File: config.mk
export PLATFORM = asap7
export DESIGN_NAME = hline_motion_ctrl
export DESIGN_NICKNAME = d
export VERILOG_FILES = /design/src/rtl/hline_motion_ctrl.sv
export SDC_FILE = /design/constraint.sdc
export NUM_CORES = 1
export LEC_CHECK = 0
export BUFFER_PORTS_ARGS = -buffer_cell BUFx2_ASAP7_75t_R
export CAP_MARGIN = 0
export CORE_MARGIN = 2.5
export CORE_UTILIZATION = 50
export CORNER = TC
export DETAILED_ROUTE_END_ITERATION = 6
export GPL_TIMING_DRIVEN = 0
export PLACE_DENSITY = 0.82
export SYNTH_ARGS = -nofsm -noshare
export SYNTH_HDL_FRONTEND = slang
export SYNTH_SLANG_ARGS = --single-unit
export TNS_END_PERCENT = 50
File: constraint.sdc
# times in ps, capacitances in fF
create_clock -name clk -period 660 [get_ports clk]
set_input_delay 99 -clock clk [delete_from_list [all_inputs] [get_ports clk]]
set_output_delay 99 -clock clk [all_outputs]
set_load 2 [all_outputs]
File: src/rtl/hline_motion_ctrl.sv
// Command-side controller for the horizontal-line Y counter: loads a start row,
// then strobes UP/DW once every (speed+1) frames, reversing at the limit flags.
module hline_motion_ctrl #(
  parameter logic [15:0] START_Y = 16'd320,
  parameter int          BCNT_W  = 8
) (
  input  logic              clk,
  input  logic              reset,
  input  logic              frame_tick,
  input  logic              start,
  input  logic              halt,
  input  logic [3:0]        speed,
  input  logic              y_utc,
  input  logic              y_dtc,
  output logic              UP,
  output logic              DW,
  output logic              LD,
  output logic [15:0]       load_val,
  output logic              dir,
  output logic              busy,
  output logic [BCNT_W-1:0] bounce_cnt
);

  typedef enum logic [1:0] {IDLE, LOAD, RUN} state_t;

  state_t     state;
  logic [3:0] fcnt;

  localparam logic [BCNT_W-1:0] BCNT_MAX = {BCNT_W{1'b1}};

  always_ff @(posedge clk or posedge reset) begin
    if (reset) begin
      state      <= IDLE;
      fcnt       <= 4'd0;
      UP         <= 1'b0;
      DW         <= 1'b0;
      LD         <= 1'b0;
      load_val   <= 16'd0;
      dir        <= 1'b0;
      busy       <= 1'b0;
      bounce_cnt <= '0;
    end else begin
      // Strobes are single-cycle: cleared every cycle unless set below.
      UP       <= 1'b0;
      DW       <= 1'b0;
      LD       <= 1'b0;
      load_val <= 16'd0;
      if (halt) begin
        state <= IDLE;
        busy  <= 1'b0;
      end else begin
        case (state)
          IDLE: begin
            if (start) begin
              // Load-cycle outputs are registered on entry so they are visible in LOAD.
              state      <= LOAD;
              LD         <= 1'b1;
              load_val   <= START_Y;
              busy       <= 1'b1;
              dir        <= 1'b0;
              fcnt       <= 4'd0;
              bounce_cnt <= '0;
            end
          end
          LOAD: state <= RUN;
          RUN: begin
            if (frame_tick) begin
              if (fcnt >= speed) begin
                fcnt <= 4'd0;
                // Both limits at once is illegal: step is consumed without a strobe.
                if (!(y_utc && y_dtc)) begin
                  if (!dir) begin
                    if (y_utc) begin
                      dir <= 1'b1;
                      DW  <= 1'b1;
                      if (bounce_cnt != BCNT_MAX) bounce_cnt <= bounce_cnt + 1'b1;
                    end else begin
                      UP <= 1'b1;
                    end
                  end else begin
                    if (y_dtc) begin
                      dir <= 1'b0;
                      UP  <= 1'b1;
                      if (bounce_cnt != BCNT_MAX) bounce_cnt <= bounce_cnt + 1'b1;
                    end else begin
                      DW <= 1'b1;
                    end
                  end
                end
              end else begin
                fcnt <= fcnt + 4'd1;
              end
            end
          end
          default: state <= IDLE;
        endcase
      end
    end
  end

endmodule
# Yosys cells after proc, flatten, opt, wreduce, memory -nomap -nowiden
# Cells that the tools add are included.
[totals] ff_bits=35 in_bits=11 word_cells=80
[op_classes] n_addsub=2 order_cmp=1 eq_ne=11 mux=46 n_bitwise=1 reduce_logical=10
[op_table] op="2-to-1 mux 8 bit" n=8
[op_table] op="2-to-1 mux 9 bit" n=3
[op_table] op="2-to-1 mux 1 bit" n=26
[op_table] op="case mux 8 bit (2 select lines)" n=1
[op_table] op="2-to-1 mux 4 bit" n=3
[op_table] op="!= test 2 bit, second input constant" n=5
[op_table] op="!= test 3 bit, second input constant" n=3
[op_table] op="adder 8 x 1 -> 8 bit, second input constant" n=1
[op_table] op="!= test 8 bit, second input constant" n=1
[op_table] op="case mux 4 bit (2 select lines)" n=1
[op_table] op="AND reduction 8 bit" n=1
[op_table] op="case mux 2 bit (3 select lines)" n=1
[op_table] op="AND reduction 6 bit" n=1
[op_table] op="nonzero test 2 bit" n=3
[op_table] op="adder 4 x 1 -> 4 bit, second input constant" n=1
[op_table] op="greater-or-equal comparator 4 bit" n=1
[op_table] op="2-to-1 mux 2 bit" n=2
[op_table] op="AND reduction 2 bit" n=2
[op_table] op="AND reduction 4 bit" n=1
[op_table] op="== test 2 x 1 -> 1 bit, second input constant" n=1
[op_table] op="== test 2 bit, second input constant" n=1
[op_table] op="zero test 2 bit" n=1
[op_table] op="case mux 1 bit (2 select lines)" n=1
[op_table] op="logical AND 1 bit" n=1
[op_table] op="NOT 1 bit" n=1

# Logic depth before layout (Yosys ltp)
# Gate-level depths: netlist of the first run.
[logic_depth] depth_word=8 depth_mapped=5 mapped_depth_nobuf=5

# Worst setup path after synthesis of the first run
# Ideal clock, no wire load.
[synth_timing] path_type="input -> register" startpoint="input speed[3]" endpoint="register bounce_cnt[3]" t_arrival_ps=266.3 t_required_ps=651.4 path_slack_ps=385.1 stages=5 n_path_buf=0 cell_sequence="XNOR2x2 -> OR4x1 -> AND3x2 -> AO211x2 -> AO221x2"
[synth_between] elab_chain_len=3
[synth_lines] element="start, declared" line="12" rtl="input logic [3:0] speed,"
[synth_lines] element="greater-or-equal comparator 4 bit" line="68" rtl="if (fcnt >= speed) begin"
[synth_lines] element="!= test 2 bit (no source line)"
[synth_lines] element="AND reduction 8 bit (no source line)"
[synth_lines] element="end signal, assigned" line="76" rtl="if (bounce_cnt != BCNT_MAX) bounce_cnt <= bounce_cnt + 1'b1;"
[synth_lines] element="end signal, assigned" line="84" rtl="if (bounce_cnt != BCNT_MAX) bounce_cnt <= bounce_cnt + 1'b1;"
[synth_lines] element="end, declared" line="21" rtl="output logic [BCNT_W-1:0] bounce_cnt"
# Every way passes these cells.
# A chain may end at the register's enable or synchronous reset.

# Worst setup path in the final report of the first run
[layout_timing] startpoint="register bounce_cnt[0]" endpoint="output bounce_cnt[0]"
# No word-level cell between the ends.

==> out/qor.yml, run 1 <==
grt_max_degree: 20
rows: 21
multiInputGateArea_um2: 8.08
period_minus_slack_ps: 289
seq_area_frac_synth: 0.411
diodes: 0
ctsHtreeMaxLevel: 1
yosysUniqueCellTypes: 31
wl_um: 387
design.portCount: 40
most-common-layout-cells: "BUFx2, INVx1, DFFASRHQNx1, TIEHIx1, TIELOx1"
peakVddDrop_v: 0.00212
hp-class: "reg -> reg"
synthArstFlopShare: 1.00
via_count: 1382
start_util: 0.530
outcome: "finished, final reports clean"
start_kind: "flip-flop"
cts_resized: 0
cts.sinks: 19
drt_drc_violations_left: 0
leakagePower_uw: 0.0165
grt_usage: 0.0387
setup-violations-final: 0
regArea_um2: 7.20
tritoncts: "done"
layout_commonest_cell: "BUFx2"
mappedNetlistArea_um2: 17.5
fin_nets: 207
path_max_fanout: 7
finalSetupTns_ps: 0
yosys_warnings: 1
fin_ws_ps: 371
fin_skew_ps: 4.78
die_y_um: 10.9
critPathArrivalTime_ps: 190
drt-initial-drc-count: 27
grt_pass1_vias: 1227
cts_hold_buf: 0
drtPass1Iterations: 2
rsz0062_at_grt: "false"
clk_pin_slew_ps: 33
hpwlAfterDp_um: 326
dpl_worst_slack_ps: 354
end_kind: "output port"
synth_cells: 135
area_growth_syn_to_layout_pct: 27.5
ys_ff_latch: 19
postCtsSetupRepairBufs: 0
coreArea_um2: 33.1
gp_congestion: 0.484
slew-limit-headroom: 0.488
port_buffers: 25
ant_nets: 0
die_area_um2: 119
slew_viol_final: 0
worst_pin_slew_ps: 164
period_share: 0.438
fp.dieW_um: 10.9
grt_pass1_wl_um: 603
nFillCells: 186
finalHoldViolCount: 0
vias_per_cell: 5.83
clockRootBuffer: "BUFx2"
drv_cap: 0
drive_above_1_share: 0.390
fmax_mhz: 3460
syn_avg_cell_area_um2: 0.130
overflow: 0
required_ps: 561
clock_latency_ps: 47
critical_path_class: "reg -> out"
power.density_mw_per_mm2: 3200
wl_per_cell_um: 1.63
cts_buffers: 3
synth-main-ff-cell: "DFFASRHQNx1"
cts_buffer_depth: 2
cell families after synthesis:
group	Yosys count	share of synthesized area
buffers and inverters	37	0.123
XOR/XNOR	3	0.0283
other	2	0.00499
AND/OR/NAND/NOR	52	0.270
AO/OA/AOI/OAI	21	0.156
adder cells (fa/ha/maj)	1	0.00749
flip-flops	19	0.411
where the power goes:
group / leakage (uW) / total, uW / internal (uW) / switching, uW
Combinational: 0.0132 / 21.8 / 10.7 / 11.1
Clock: 0.000512 / 21.8 / 11.0 / 10.7
Sequential: 0.00279 / 27.9 / 24.5 / 3.40
Total: 0.0165 / 71.5 / 46.3 / 25.2
state kept, by name, indices dropped and copies added (netlist names):
signal and count:
bounce_cnt 8, fcnt 4, state 2, DW 1, UP 1, busy 1, dir 1, load_val 1
area by class of cell:
class / instances / share of cell area
timing repair buffer: 25 / 0.0815
inverter: 20 / 0.0391
tap: 42 / 0.0548
clock buffer: 4 / 0.0189
buffer: 17 / 0.0574
multi-input combinational: 77 / 0.361
tie: 33 / 0.0646
sequential: 19 / 0.322
cells in the mapped netlist, types with 2 or more instances:
| cell | n | area share |
|---|---|---|
| DFFASRHQNx1 | 19 | 0.41 |
| NAND2x1 | 7 | 0.035 |
| BUFx2 | 16 | 0.067 |
| AO221x2 | 6 | 0.055 |
| OR3x1 | 7 | 0.035 |
| AND3x1 | 10 | 0.050 |
| AND4x1 | 3 | 0.017 |
| INVx1 | 20 | 0.050 |
| OR2x2 | 4 | 0.020 |
| OR4x1 | 2 | 0.012 |
| NOR2x1 | 8 | 0.040 |
| AOI21x1 | 3 | 0.020 |
| AND2x2 | 6 | 0.030 |
| OA211x2 | 4 | 0.027 |
| AO21x1 | 2 | 0.010 |
| AND3x2 | 2 | 0.012 |
| OA21x2 | 2 | 0.012 |
critical path, stage by stage, from the launching register on:
cell and delay [ps]:
DFFASRHQNx1 86, INVx1 30, BUFx2 28
path summary, 6_finish.rpt:
path / start / to / slack, ps / depth (start not counted)
worst min register to register: bounce_cnt[7]$_DFFE_PP0P_ / bounce_cnt[7]$_DFFE_PP0P_ / 60 / 1
worst min-delay path: bounce_cnt[7]$_DFFE_PP0P_ / bounce_cnt[7]$_DFFE_PP0P_ / 60 / 1
worst max register to register: bounce_cnt[2]$_DFFE_PP0P_ / bounce_cnt[6]$_DFFE_PP0P_ / 383 / 5
max in group asynchronous: reset / bounce_cnt[6]$_DFFE_PP0P_ / 544 / 2
min in group asynchronous: reset / bounce_cnt[4]$_DFFE_PP0P_ / 86 / 2
worst max-delay path: bounce_cnt[0]$_DFFE_PP0P_ / bounce_cnt[0] / 371 / 2
stage by stage:
step	instance area, um^2	total power [uW]	utilization	instances	hold slack, ps
3_3_place_gp	21.9	49.7	0.663	233	62.0
4_1_cts	22.4	71.6	0.676	237	61.0
3_5_place_dp	21.9	50.2	0.663	233	62.3
6_report	22.4	71.5	0.676	237	60.3
2_1_floorplan	18.9	46.1	-	166	59.0
5_1_grt	22.4	74.1	0.676	237	64.1
routing by layer:
metal | track usage | routed length, um | vias up
M7 | 0 | 0 | -
M6 | 0 | 0 | 0
M5 | 0.0155 | 21 | 0
M4 | 0.0337 | 62 | 19
M3 | 0.0691 | 169 | 91
M2 | 0.0738 | 133 | 743
M1 | - | - | 529
No activity file was read; power rests on OpenSTA's default activity.
==> run 2: changes to the inputs <==
ABC_AREA = 1   (was default)
PLACE_DENSITY = 0.8   (was 0.82)
clock period = 275 ps   (was 660 ps; I/O delays follow)
==> run 2 against run 1 <==
Compared with the run above:
- clock skew down 0.29 ps
- critical path type is now reg -> reg
- combinational power rose to 3.4 times the previous value
- critical path depth up 5
- highest routed layer unchanged
- register-to-register slack worse by 370 ps
- flip-flop and latch count unchanged
- largest power group is now combinational logic
- final area up 20%
==> out/qor.yml, run 2 <==
overflow: 0  # unchanged
nFillCells: 238  # +28%
cts.sinks: 19  # unchanged
most-common-layout-cells: "BUFx2, DFFASRHQNx1, TIEHIx1, INVx1"
fp.dieW_um: 11.6  # +5.8%
cp_cell_sequence: "NAND2x2, AOI21x1, OAI21x1, AOI21x1, BUFx12f, NAND3x1, NAND2x2"
drtPass1Iterations: 4  # +2
r2r_start: "state[0]$_DFFE_PP0P_"
reg2reg_to: "bounce_cnt[2]$_DFFE_PP0P_"
end_kind: "flip-flop"
rsz0062_at_grt: "true"
gp_congestion: 0.492  # +1.5%
critical_path_class: "reg -> reg"
hpwlAfterDp_um: 333  # +2.3%
path_max_fanout: 10  # +3
vias_per_cell: 5.18  # -11%
cts_buffers: 3  # unchanged
synthArstFlopShare: 1.00  # unchanged
multiInputGateArea_um2: 11.5  # +42%
slew_viol_final: 0  # unchanged
outcome: "finished, final reports clean"
seq_area_frac_synth: 0.335  # -0.0756
hold_depth: 3  # +2
grt_usage: 0.0368  # -0.00185
port_buffers: 25  # unchanged
fin_nets: 237  # +14%
area_growth_syn_to_layout_pct: 24.5
tritoncts: "done"
die_y_um: 11.6  # +5.8%
via_count: 1405  # +1.7%
ant_nets: 0  # unchanged
largest_register: "bounce_cnt"
reg2reg_depth: 7  # +2
max_stage_delay_ps: 85  # about the same
fin_ws_ps: 8.37  # -362 ps
leakagePower_uw: 0.0206  # +24%
yosys_warnings: 1  # unchanged
power.density_mw_per_mm2: 6870  # +110%
synth-main-ff-cell: "DFFASRHQNx1"
design.portCount: 40  # unchanged
critPathArrivalTime_ps: 296  # +105 ps
finalHoldViolCount: 0  # unchanged
synth_common_cells: "DFFASRHQNx1, INVx1, BUFx2"
cts_buffer_depth: 2  # unchanged
yosysTopAreaCell: "DFFASRHQNx1"
grt_max_degree: 20  # unchanged
grt_pass1_wl_um: 647  # +7.3%
dpl_worst_slack_ps: 7.18  # -346 ps
die_area_um2: 133  # +12%
layout_commonest_cell: "BUFx2"
start_kind: "flip-flop"
syn_avg_cell_area_um2: 0.133  # +2.1%
regArea_um2: 7.20  # unchanged
rows: 23  # +9.5%
fin_skew_ps: 4.49  # -0.294 ps
clock_latency_ps: 46  # about the same
hp-start: "halt"
largest_register_ffs: 8  # unchanged
finalSetupTns_ps: 0  # unchanged
ff2ff_setup_slack_ps: 8  # -375 ps
start_util: 0.534  # +0.00370
clockRootBuffer: "BUFx2"
coreArea_um2: 40.2  # +22%
synth_top_area_frac: 0.335  # -0.0756
synth.area.top_cells: "DFFASRHQNx1, NAND2x2, NAND3x1"
required_ps: 304  # -257 ps
period_share: 0.970
slew-limit-headroom: 0.494  # +0.00682
grt_pass1_vias: 1318  # +7.4%
fmax_mhz: 3750
ctsHtreeMaxLevel: 1  # unchanged
largest_registers: "bounce_cnt: 8 flops, fcnt: 4 flops, state: 2 flops"
ys_ff_latch: 19  # unchanged
slowest_stage: "DFFASRHQNx1"
final_util: 0.664  # -0.0114
synth_cells: 162  # +20%
hp-class: "in -> reg"
peakVddDrop_v: 0.00241  # +14%
yosysUniqueCellTypes: 26  # -16%
drt_drc_violations_left: 0  # unchanged
drive_above_1_share: 0.391  # +0.00137
wl_per_cell_um: 1.48  # -9.6%
setup-violations-final: 0  # unchanged
worst_pin_slew_ps: 162  # -2.18 ps
diodes: 0  # unchanged
period_minus_slack_ps: 267
mappedNetlistArea_um2: 21.5  # +23%
critPathTopFamily: "flip-flops"
clk_pin_slew_ps: 33  # about the same
path_buf_inv: 1  # -1
min_to: "state[1]$_DFFE_PP0P_"
cts_hold_buf: 0  # unchanged
wl_um: 400  # +3.4%
drt-initial-drc-count: 23  # -15%
drv_cap: 0  # unchanged
==> run 2: cell count changes in the layout (fill, tap and decap cells not counted), moves of 3 or more <==
cell     previous run  this run
AOI21x1             3         7
AO21x1              2         6
OR3x1               7         1
NOR2x1              8        12
NAND3x1             0        10
NAND2x2             0        13
OA211x2             4         0
AND4x1              3         0
OAI21x1             1        14
INVx2               0         5
OR2x2               4         1
AND3x1             10         5
AO221x2             6         0
==> run 2: area by class of cell <==
class / instances / share of cell area
Sequential cell: 19 / 0.269
Multi-Input combinational cell: 97 / 0.429
Buffer: 18 / 0.0589
Tap cell: 46 / 0.0502
Timing Repair Buffer: 28 / 0.0802
Clock buffer: 4 / 0.0109
Inverter: 26 / 0.0474
Tie cell: 33 / 0.0540
==> run 2: routing by layer <==
layer | global-route usage | routed length [um] | part of all wire
M7 | 0 | 0 | 0
M6 | 0 | 0 | 0
M5 | 0.00995 | 16 | 0.040
M4 | 0.0239 | 49 | 0.12
M3 | 0.0685 | 185 | 0.46
M2 | 0.0779 | 149 | 0.37
==> run 2: how the worst max path moves through the flow <==
| stage | from | to | slack (ps) | depth (start not counted) |
|---|---|---|---|---|
| 6_report | state[0]$_DFFE_PP0P_ | bounce_cnt[2]$_DFFE_PP0P_ | 8 | 7 |
| 5_1_grt | state[1]$_DFFE_PP0P_ | bounce_cnt[2]$_DFFE_PP0P_ | -0.02 | 8 |
| 4_1_cts | state[0]$_DFFE_PP0P_ | bounce_cnt[2]$_DFFE_PP0P_ | 3 | 6 |
| 3_5_place_dp | state[0]$_DFFE_PP0P_ | bounce_cnt[5]$_DFFE_PP0P_ | 7 | 6 |
| 3_3_place_gp | state[0]$_DFFE_PP0P_ | bounce_cnt[5]$_DFFE_PP0P_ | 7 | 6 |
| 2_1_floorplan | state[0]$_DFFE_PP0P_ | bounce_cnt[7]$_DFFE_PP0P_ | 25 | 6 |
==> run 2: per-stage QoR <==
| step | instances | power [uW] | hold slack [ps] | area (um^2) |
|---|---|---|---|---|
| 2_1_floorplan | 193 | 133 | 51.5 | 22.8 |
| 3_3_place_gp | 264 | 144 | 64.6 | 26.0 |
| 3_5_place_dp | 264 | 145 | 65.2 | 26.0 |
| 4_1_cts | 268 | 183 | 14.4 | 26.3 |
| 5_1_grt | 271 | 192 | 12.4 | 26.7 |
| 6_report | 271 | 184 | 14.5 | 26.7 |
==> run 2: timing repair <==
item	CTS	global route
setup buffers	0	3
endpoints found under the setup margin	0	8
gates resized for setup	0	1
==> run 2: worst reg2reg max path, stage by stage (launching register included) <==
cell and delay, ps:
DFFASRHQNx1 85, NAND2x2 21, AOI21x1 32, OAI21x1 20, AOI21x1 30, BUFx12f 30, NAND3x1 18, NAND2x2 15
==> run 2: cells by family (layout without fill, tap and decap cells) <==
family | Yosys count | after routing | synth area share
XOR/XNOR | 5 | 5 | 0.0373
other | 2 | 33 | 0.00407
AO/OA/AOI/OAI | 29 | 29 | 0.148
buffers and inverters | 44 | 76 | 0.132
AND/OR/NAND/NOR | 63 | 63 | 0.343
flip-flops | 19 | 19 | 0.335
==> run 2: power by group <==
| group | internal [uW] | switching (uW) |
|---|---|---|
| logic | 33.5 | 40.0 |
| clock network | 14.9 | 24.8 |
| registers | 62.2 | 8.24 |
==> run 3: changes to the inputs <==
CAP_MARGIN = default   (was 0)
PLACE_DENSITY = 0.87   (was 0.8)
==> run 3 against run 2 <==
Compared with the run above:
- clock power up 32%
- worst hold slack worse by 0.95 ps
- clock skew down 0.88 ps
- critical path depth unchanged
- critical path type unchanged
- highest routed layer unchanged
==> out/qor.yml, run 3 (same netlist as run 2, synthesis figures left out) <==
cts_buffers: 3  # unchanged
overflow: 0  # unchanged
drt-initial-drc-count: 24  # +4.3%
cts_resized: 0  # unchanged
diodes: 0  # unchanged
largest_register_ffs: 8  # unchanged
drv_cap: 0  # unchanged
period_minus_slack_ps: 265  # -1.44 ps
hpwlAfterDp_um: 342  # +2.6%
slew-limit-headroom: 0.485  # -0.00908
grt_pass1_wl_um: 659  # +1.9%
outcome: "finished, final reports clean"
gp_congestion: 0.476  # -3.2%
peakVddDrop_v: 0.00293  # +22%
finalSetupTns_ps: 0  # unchanged
die_area_um2: 133  # unchanged
design_area_um2: 27.2  # +1.6%
design.portCount: 40  # unchanged
fmax_mhz: 3770  # +0.54%
clockRootBuffer: "BUFx2"
drtPass1Iterations: 2  # -2
slowest_stage: "DFFASRHQNx1"
drive_above_1_share: 0.400  # +0.00889
max_stage_delay_ps: 76  # -9 ps
end_kind: "flip-flop"
rows: 23  # unchanged
vias_per_cell: 5.18  # about the same
finalHoldViolCount: 0  # unchanged
setup-violations-final: 0  # unchanged
required_ps: 305  # about the same
ctsHtreeMaxLevel: 1  # unchanged
wl_um: 427  # +6.8%
fp.dieW_um: 11.6  # unchanged
grt_usage: 0.0379  # +0.00109
layout_commonest_cell: "BUFx2"
power.density_mw_per_mm2: 7440  # +8.2%
slew_viol_final: 0  # unchanged
coreArea_um2: 40.2  # unchanged
period_share: 0.964  # -0.00523
most-common-layout-cells: "BUFx2, DFFASRHQNx1, TIEHIx1, INVx1"
wl_per_cell_um: 1.55  # +4.8%
rsz0062_at_grt: "false"
cp_cell_sequence: "NOR2x1, NAND2x2, NOR2x2, NAND3x1, AOI21x1, OAI21x1, NAND2x2"
port_buffers: 25  # unchanged
largest_registers: "bounce_cnt: 8 flops, fcnt: 4 flops, state: 2 flops"
largest_register: "bounce_cnt"
cts_buffer_depth: 2  # unchanged
hp-class: "in -> reg"
path_max_fanout: 8  # -2
fin_skew_ps: 3.61  # -0.876 ps
leakagePower_uw: 0.0215  # +4.7%
die_y_um: 11.6  # unchanged
worst_pin_slew_ps: 165  # +2.90 ps
grt_max_degree: 20  # unchanged
nFillCells: 218  # -8.4%
whs_ps: 13.6  # -0.946 ps
hold_depth: 3  # unchanged
start_kind: "flip-flop"
drt_drc_violations_left: 0  # unchanged
ant_nets: 0  # unchanged
fin_nets: 242  # +2.1%
final_util: 0.675  # +0.0109
critPathArrivalTime_ps: 295  # about the same
tritoncts: "done"
clock_latency_ps: 46  # about the same
critical_path_class: "reg -> reg"
place_area_um2: 26.0  # unchanged
via_count: 1431  # +1.9%
area_growth_syn_to_layout_pct: 26.5
clk_pin_slew_ps: 34  # about the same
grt_pass1_vias: 1361  # +3.3%
start_util: 0.534  # unchanged
cts_hold_buf: 0  # unchanged
reg2reg_depth: 7  # unchanged
crit_top_cell: "NAND2x2"
cts.sinks: 19  # unchanged
-- run 3: changes by cell type in the layout (fill, tap and decap cells not counted), sizes merged --
cell	previous run	this run
BUF	50	55
-- run 3: through the flow --
| step | setup WS [ps] | power (uW) | std cells |
|---|---|---|---|
| 2_1_floorplan | 24.7 | 133 | 193 |
| 3_3_place_gp | 9.39 | 144 | 264 |
| 3_5_place_dp | 7.16 | 145 | 264 |
| 4_1_cts | 2.98 | 197 | 268 |
| 5_1_grt | 0.877 | 211 | 276 |
| 6_report | 9.81 | 202 | 276 |
-- run 3: area by class of cell --
class                      count  area [um^2]  share of cell area
inverter                      26         1.27              0.0467
tap                           46         1.34              0.0494
clock buffer                   4        0.423              0.0156
multi-input combinational     97         11.3               0.417
tie                           33         1.44              0.0531
buffer                        18         1.57              0.0579
timing repair buffer          33         2.58              0.0950
sequential                    19         7.20               0.265
-- run 3: worst paths after layout --
path | startpoint | endpoint | slack [ps]
min in group asynchronous | reset | bounce_cnt[0]$_DFFE_PP0P_ | 30
min | halt | state[1]$_DFFE_PP0P_ | 14
max reg2reg | bounce_cnt[3]$_DFFE_PP0P_ | bounce_cnt[1]$_DFFE_PP0P_ | 10
min reg2reg | dir$_DFFE_PP0P_ | dir$_DFFE_PP0P_ | 64
max in group asynchronous | reset | DW$_DFF_PP0_ | 216
max | bounce_cnt[3]$_DFFE_PP0P_ | bounce_cnt[1]$_DFFE_PP0P_ | 10
-- run 3: layer usage --
layer  vias to the layer above  track usage  routed length [um]
M1                         590            -                   -
M2                         742       0.0780                 156
M3                          82       0.0712                 202
M4                          17       0.0275                  58
M5                           0      0.00905                  10
M6                           0            0                   0
M7                           -            0                   0
-- run 3: worst max-delay path: cells and delay by family, from the launching register on --
kind / cells / cell delay (ps)
compound gates: 2 / 77
simple gates: 5 / 94
flops: 1 / 76
-- run 3: what timing repair did --
action                                  4_1_cts  5_1_grt
endpoints found under the setup margin        0        8
setup buffers                                 0        8
hold endpoints to repair                      0        0
-- run 3: where the power goes --
group / switching (uW) / internal, uW
registers: 7.63 / 62.2
clock network: 25.9 / 26.5
logic: 42.4 / 37.4
